$ cat src/rtl/merge_out_packer.sv
// Packs P-record beats from the merger output FIFO into memory-width lines,
// tags each line with its byte address, and pads the final partial line with
// all-ones sentinel records. A fill register feeds an output register so a
// new line can be assembled while the previous one waits on the write channel.
module merge_out_packer #(
  parameter int unsigned DATA_WIDTH = 32,
  parameter int unsigned P          = 8,
  parameter int unsigned LINE_WIDTH = 512,
  parameter int unsigned ADDR_WIDTH = 64
) (
  input  logic                    i_clk,
  input  logic                    i_rst,
  input  logic                    i_start,
  input  logic [ADDR_WIDTH-1:0]   i_base_addr,
  input  logic [31:0]             i_num_beats,
  input  logic [P*DATA_WIDTH-1:0] i_data,
  input  logic                    i_valid,
  output logic                    o_ready,
  output logic [LINE_WIDTH-1:0]   o_line,
  output logic                    o_line_valid,
  output logic [ADDR_WIDTH-1:0]   o_addr,
  input  logic                    i_line_ready,
  output logic                    o_busy,
  output logic                    o_done
);

  localparam int unsigned BeatW = P * DATA_WIDTH;
  localparam int unsigned BEATS = LINE_WIDTH / BeatW;
  localparam int unsigned SlotW = $clog2(BEATS + 1);
  localparam logic [ADDR_WIDTH-1:0] LineBytes = ADDR_WIDTH'(LINE_WIDTH / 8);
  localparam logic [SlotW-1:0]      LastSlot  = SlotW'(BEATS - 1);

  typedef enum logic [1:0] {StIdle, StFill, StFlush, StDone} state_e;

  state_e                  state_q, state_d;
  logic [31:0]             rem_q, rem_d;
  logic [SlotW-1:0]        slot_q, slot_d;
  logic [LINE_WIDTH-1:0]   fill_q, fill_d;
  logic                    full_q, full_d;
  logic [LINE_WIDTH-1:0]   out_line_q, out_line_d;
  logic                    out_valid_q, out_valid_d;
  logic [ADDR_WIDTH-1:0]   out_addr_q, out_addr_d;
  logic [ADDR_WIDTH-1:0]   next_addr_q, next_addr_d;

  logic                    out_free;
  logic                    ready;
  logic                    accept;
  logic                    last_beat;
  logic [LINE_WIDTH-1:0]   merged;
  logic [LINE_WIDTH-1:0]   restart;

  // Slots at or above cnt were never written in this line; fill them with sentinels.
  function automatic logic [LINE_WIDTH-1:0] pad_line(input logic [LINE_WIDTH-1:0] line,
                                                     input logic [SlotW-1:0]      cnt);
    logic [LINE_WIDTH-1:0] res;
    res = line;
    for (int s = 0; s < int'(BEATS); s++) begin
      if (SlotW'(s) >= cnt) res[s*BeatW +: BeatW] = '1;
    end
    return res;
  endfunction

  // Handshake terms and the candidate line images built from the incoming beat.
  always_comb begin
    out_free  = !out_valid_q || i_line_ready;
    ready     = (state_q == StFill) && (rem_q != '0) && (!full_q || out_free);
    accept    = i_valid && ready;
    last_beat = (rem_q == 32'd1);
    merged    = fill_q;
    for (int s = 0; s < int'(BEATS); s++) begin
      if (SlotW'(s) == slot_q) merged[s*BeatW +: BeatW] = i_data;
    end
    // Beat landing in slot 0 of a fill register that is being emptied this cycle.
    restart = fill_q;
    restart[BeatW-1:0] = i_data;
  end

  // Datapath and FSM next-state.
  always_comb begin
    state_d     = state_q;
    rem_d       = rem_q;
    slot_d      = slot_q;
    fill_d      = fill_q;
    full_d      = full_q;
    out_line_d  = out_line_q;
    out_valid_d = out_valid_q;
    out_addr_d  = out_addr_q;
    next_addr_d = next_addr_q;

    if (out_valid_q && i_line_ready) out_valid_d = 1'b0;

    if (full_q) begin
      // Completed line waiting; it moves as soon as the output register frees up.
      if (out_free) begin
        out_line_d  = fill_q;
        out_valid_d = 1'b1;
        out_addr_d  = next_addr_q;
        next_addr_d = next_addr_q + LineBytes;
        slot_d      = '0;
        full_d      = 1'b0;
        if (accept) begin
          rem_d  = rem_q - 32'd1;
          slot_d = SlotW'(1);
          fill_d = restart;
          if ((BEATS == 1) || last_beat) begin
            fill_d = pad_line(restart, SlotW'(1));
            full_d = 1'b1;
          end
        end
      end
    end else if (accept) begin
      rem_d = rem_q - 32'd1;
      if ((slot_q == LastSlot) || last_beat) begin
        if (out_free) begin
          // Bypass straight to the output so the line appears one cycle later.
          out_line_d  = pad_line(merged, slot_q + SlotW'(1));
          out_valid_d = 1'b1;
          out_addr_d  = next_addr_q;
          next_addr_d = next_addr_q + LineBytes;
          slot_d      = '0;
        end else begin
          fill_d = pad_line(merged, slot_q + SlotW'(1));
          full_d = 1'b1;
          slot_d = slot_q + SlotW'(1);
        end
      end else begin
        fill_d = merged;
        slot_d = slot_q + SlotW'(1);
      end
    end

    unique case (state_q)
      StIdle, StDone: begin
        if (i_start) begin
          rem_d       = i_num_beats;
          next_addr_d = i_base_addr;
          slot_d      = '0;
          full_d      = 1'b0;
          state_d     = (i_num_beats == '0) ? StFlush : StFill;
        end
      end
      StFill: begin
        if (accept && last_beat) state_d = StFlush;
      end
      StFlush: begin
        // Nothing left in the fill register and the output empties this cycle.
        if (!full_q && out_free) state_d = StDone;
      end
      default: state_d = StIdle;
    endcase
  end

  // State registers with synchronous reset that also discards any partial line.
  always_ff @(posedge i_clk) begin
    if (i_rst) begin
      state_q     <= StIdle;
      rem_q       <= '0;
      slot_q      <= '0;
      fill_q      <= '0;
      full_q      <= 1'b0;
      out_line_q  <= '0;
      out_valid_q <= 1'b0;
      out_addr_q  <= '0;
      next_addr_q <= '0;
    end else begin
      state_q     <= state_d;
      rem_q       <= rem_d;
      slot_q      <= slot_d;
      fill_q      <= fill_d;
      full_q      <= full_d;
      out_line_q  <= out_line_d;
      out_valid_q <= out_valid_d;
      out_addr_q  <= out_addr_d;
      next_addr_q <= next_addr_d;
    end
  end

  // Output mapping.
  always_comb begin
    o_ready      = ready;
    o_line       = out_line_q;
    o_line_valid = out_valid_q;
    o_addr       = out_addr_q;
    o_busy       = (state_q == StFill) || (state_q == StFlush);
    o_done       = (state_q == StDone);
  end

endmodule
$ cat config.mk
export PLATFORM = ihp-sg13g2
export DESIGN_NAME = merge_out_packer
export DESIGN_NICKNAME = d
export VERILOG_FILES = /design/src/rtl/merge_out_packer.sv
export SDC_FILE = /design/constraint.sdc
export NUM_CORES = 2
export LEC_CHECK = 0
export BUFFER_PORTS_ARGS = -buffer_cell sg13g2_buf_1
export CAP_MARGIN = 10
export CORE_ASPECT_RATIO = 1.1
export CORE_MARGIN = 17
export CORE_UTILIZATION = 58
export CTS_CLUSTER_SIZE = 5
export DETAILED_ROUTE_END_ITERATION = 10
export MAX_ROUTING_LAYER = Metal4
export PLACE_DENSITY = 0.83
export SYNTH_ARGS = -nofsm -noshare
export SYNTH_HDL_FRONTEND = slang
export SYNTH_SLANG_ARGS = --single-unit
$ cat constraint.sdc
create_clock -name i_clk -period 1.75 [get_ports i_clk]
set_input_delay 0.175 -clock i_clk [delete_from_list [all_inputs] [get_ports i_clk]]
set_output_delay 0.175 -clock i_clk [all_outputs]
set_load 0.02 [all_outputs]
==> reports/metrics.cfg <==
[sta]
final.setup_skew_ps = 26.5
rsz0062_at_grt = yes
post-route-period-util_pct = 142
worst_slew_pin_slew_ps = 553
number_of_max_fanout_violations_in_the_final_report = 1
minimum_setup_slack_in_the_final_design_ps = -727
post_layout_minimum_cycle_time_ps = 2480
finalHoldViolCount = 0
final-max-slew-violation-count = 0
clock.fmax_ghz = 0.404
setup_viol = 1179
relative_slew_slack_pct = 77.9

[min_path]
hp-class = input pin to register

[floorplan]
io-pin-count = 937
die_width_um = 453
die_area_um2 = 224000
floorplan.die.height_um = 495
tapcells_inserted = 0
floorplan.core_area_um2 = 191000
floorplan.initialDensity_pct = 58.5
num_rows = 121

[placement]
place.detailed.hpwl_mm = 238
postPlaceCellArea_um2 = 130000
place.port_buffers = 936
globalplace.congestion = 0.776

[power_and_ir_drop]
peakVddDrop_mv = 23.9
fin_total_pwr_uw = 84300
power_density_nw_per_um2 = 528
static-leakage-power_uw = 3.80

[layout]
post-route-cell-area_um2 = 160000
flow.area_growth_from_synthesis_pct = 42.7
post_route_cells_drive_above_1_share_pct = 12.1
layout.filler_cells = 4929
nets = 10600

[clock_network]
cts_sinks = 1190
tritoncts = built
htreeDepth = 6
ctsLongestPathBuffers = 4
cts_root_buffer = sg13g2_buf_16
worstSkewPairLatency_ps = 440
num_cts_buffers = 319
clock_pin_slew_of_the_registers_on_the_worst_case_setup_and_hold_paths_ps = 30

[synth]
yosysWarningCount = 1
synth-main-ff-cell = sg13g2_dfrbpq_1
avgSynthCellArea_um2 = 16.4
yosysUniqueCellTypes = 36
synth_seq_cells = 1190
synthesis.area_um2 = 112000
syn_inst = 6820
proportion_of_synthesized_chip_area_in_sequential_cells_pct = 52.1

[critical_path]
critPathMaxFanout = 4
setup.worst_path.start_class = register
critPathRequiredTime_ps = 2030
critical_path.endpoint_type = register
cp.arrival_ps = 2760
criticalPathCategory = register to register

[global_routing]
grt_first_pass_wirelength_mm = 602
grt_remaining_overflow = 0
initial_antenna_violation_count = 1
first_global_vias = 69400
grt_start_max_net_pins = 17
grt_usage_pct = 32.0

[drt]
routed.top_layer = Metal4
wl_metal3_mm = 177
length_of_routed_metal4_wiring_mm = 120
drt_total_wl_mm = 487
route.detailed.wl_per_inst_um = 47.3
detail_route.first_pass.iterations = 10
num_vias = 81800
drc_errors = 0
detail_route.vias_per_cell = 7.93
dr.first_iter.drc_count = 16000
metal2_length_mm = 191
drt.antenna.violating_nets = 0

[outcome]
failed_checks = fanout limit, setup timing
status = finished, violations left

[run]
drv_cap = 0

cell usage in the layout, fill, tap and decap left out, types with 15 or more instances in the layout:
master / count
sg13g2_xor2_1: 31
sg13g2_o21ai_1: 321
sg13g2_a21oi_1: 529
sg13g2_nand4_1: 62
sg13g2_buf_8: 174
sg13g2_nor3_1: 31
sg13g2_and3_1: 15
sg13g2_a221oi_1: 521
sg13g2_dlygate4sd3_1: 327
sg13g2_buf_4: 151
sg13g2_and2_1: 15
sg13g2_nand2_2: 117
sg13g2_inv_1: 796
sg13g2_buf_16: 496
sg13g2_a22oi_1: 258
sg13g2_nand2_1: 1076
sg13g2_a21oi_2: 125
sg13g2_buf_2: 152
sg13g2_nor4_1: 22
sg13g2_or2_1: 261
sg13g2_buf_1: 1727
sg13g2_xnor2_1: 22
sg13g2_nor2_1: 47
sg13g2_tiehi: 1190
sg13g2_nand3_1: 570
sg13g2_dfrbpq_1: 1182
worst paths after layout:
kind | cells after the start | from | to | slack [ps]
min reg2reg | 2 | o_addr[38]$_SDFFE_PP0P_ | o_addr[38]$_SDFFE_PP0P_ | 290
max | 14 | rem_q[7]$_SDFF_PP0_ | next_addr_q[57]$_SDFF_PP0_ | -730
max reg2reg | 14 | rem_q[7]$_SDFF_PP0_ | next_addr_q[57]$_SDFF_PP0_ | -730
min | 3 | i_data[165] | fill_q[421]$_SDFFE_PP0P_ | 90
sequential cells by signal, indices dropped and copies added, names as in the netlist, 2 cells and up:
name and cells:
o_addr 64, fill_q 512, next_addr_q 64, state_q 2, o_line 512, slot_q 2
rem_q 32
timing repair:
item                                   4_1_cts  5_1_grt
pin swaps                                  177      215
setup buffers                               65      129
resized for setup                          335      512
hold buffers                               327        0
gates cloned                                 0        0
endpoints found under the hold margin      545        0
setup endpoints to repair                 1026     1181
final cells by class:
| class | count | area, µm² | area share [%] |
|---|---|---|---|
| Multi-Input combinational cell | 4100 | 40200 | 25.2 |
| Tie cell | 1190 | 8640 | 5.41 |
| Sequential cell | 1190 | 58300 | 36.5 |
| Timing Repair Buffer | 2690 | 32800 | 20.5 |
| Clock buffer | 337 | 15300 | 9.58 |
| Antenna cell | 1 | 5.44 | 0.00341 |
| Inverter | 796 | 4330 | 2.72 |
cell families after synthesis:
logic type	after synthesis	share of synthesized area, %
AO/OA/AOI/OAI	1759	17.3
XOR/XNOR	53	0.688
buffers and inverters	1529	12.9
flip-flops	1190	52.1
multiplexers	1	0.0162
other	1	0.00649
AND/OR/NAND/NOR	2287	16.9
per-layer routing:
metal	GRT usage, %	vias to the layer above
Metal3	30.3	13600
Metal5	-	-
Metal2	58.1	38000
Metal4	8.02	0
Metal1	-	30200
synthesized netlist by cell type, drive strengths merged, types with 10 or more instances:
library cell  number  area share [%]
nand2b            13            0.11
and2              15            0.12
nor3              34            0.28
and4              10            0.13
nor4              35            0.41
or4               10            0.13
o21ai            321             2.6
xor2              31            0.40
a221oi           521             6.8
nor2              49            0.32
inv              796             3.9
nand4             62            0.60
xnor2             22            0.29
nand3            570             4.6
and3              15            0.17
nor2b             12           0.097
a22oi            258             2.5
buf              733             9.0
or2              261             2.1
nand2           1193             7.7
dfrbpq          1190              52
a21oi            654             5.4
where the power goes:
part           switching [µW]  internal [µW]
registers                 327          37800
logic                    3560           1970
clock network           12600          28000
total                   16500          67700
worst max-delay path: stages, from the launching register on:
cell             delay [ps]
sg13g2_dfrbpq_1         210
sg13g2_nor4_2           220
sg13g2_buf_2            140
sg13g2_nand4_1          170
sg13g2_buf_1            120
sg13g2_o21ai_1          110
sg13g2_buf_2            120
sg13g2_buf_2             90
sg13g2_a221oi_1         110
sg13g2_buf_2            140
sg13g2_nand4_1           80
sg13g2_buf_2            130
sg13g2_buf_8             90
sg13g2_nand4_1          460
sg13g2_nand3_1          140
per-stage QoR:
stage,util (%),setup TNS (ps),hold slack [ps],setup slack [ps],instances
6_report,83.4,-323390,88.4,-727,10300
2_1_floorplan,-,0,273,145,8009
4_1_cts,80.5,-39380,0.242,-137,10200
3_5_place_dp,68.0,-118150,283,-462,9471
3_3_place_gp,68.0,-83110,279,-272,9458
5_1_grt,83.4,-407970,-0.825,-738,10300
Note: power is estimated with default switching activity, not from simulation.
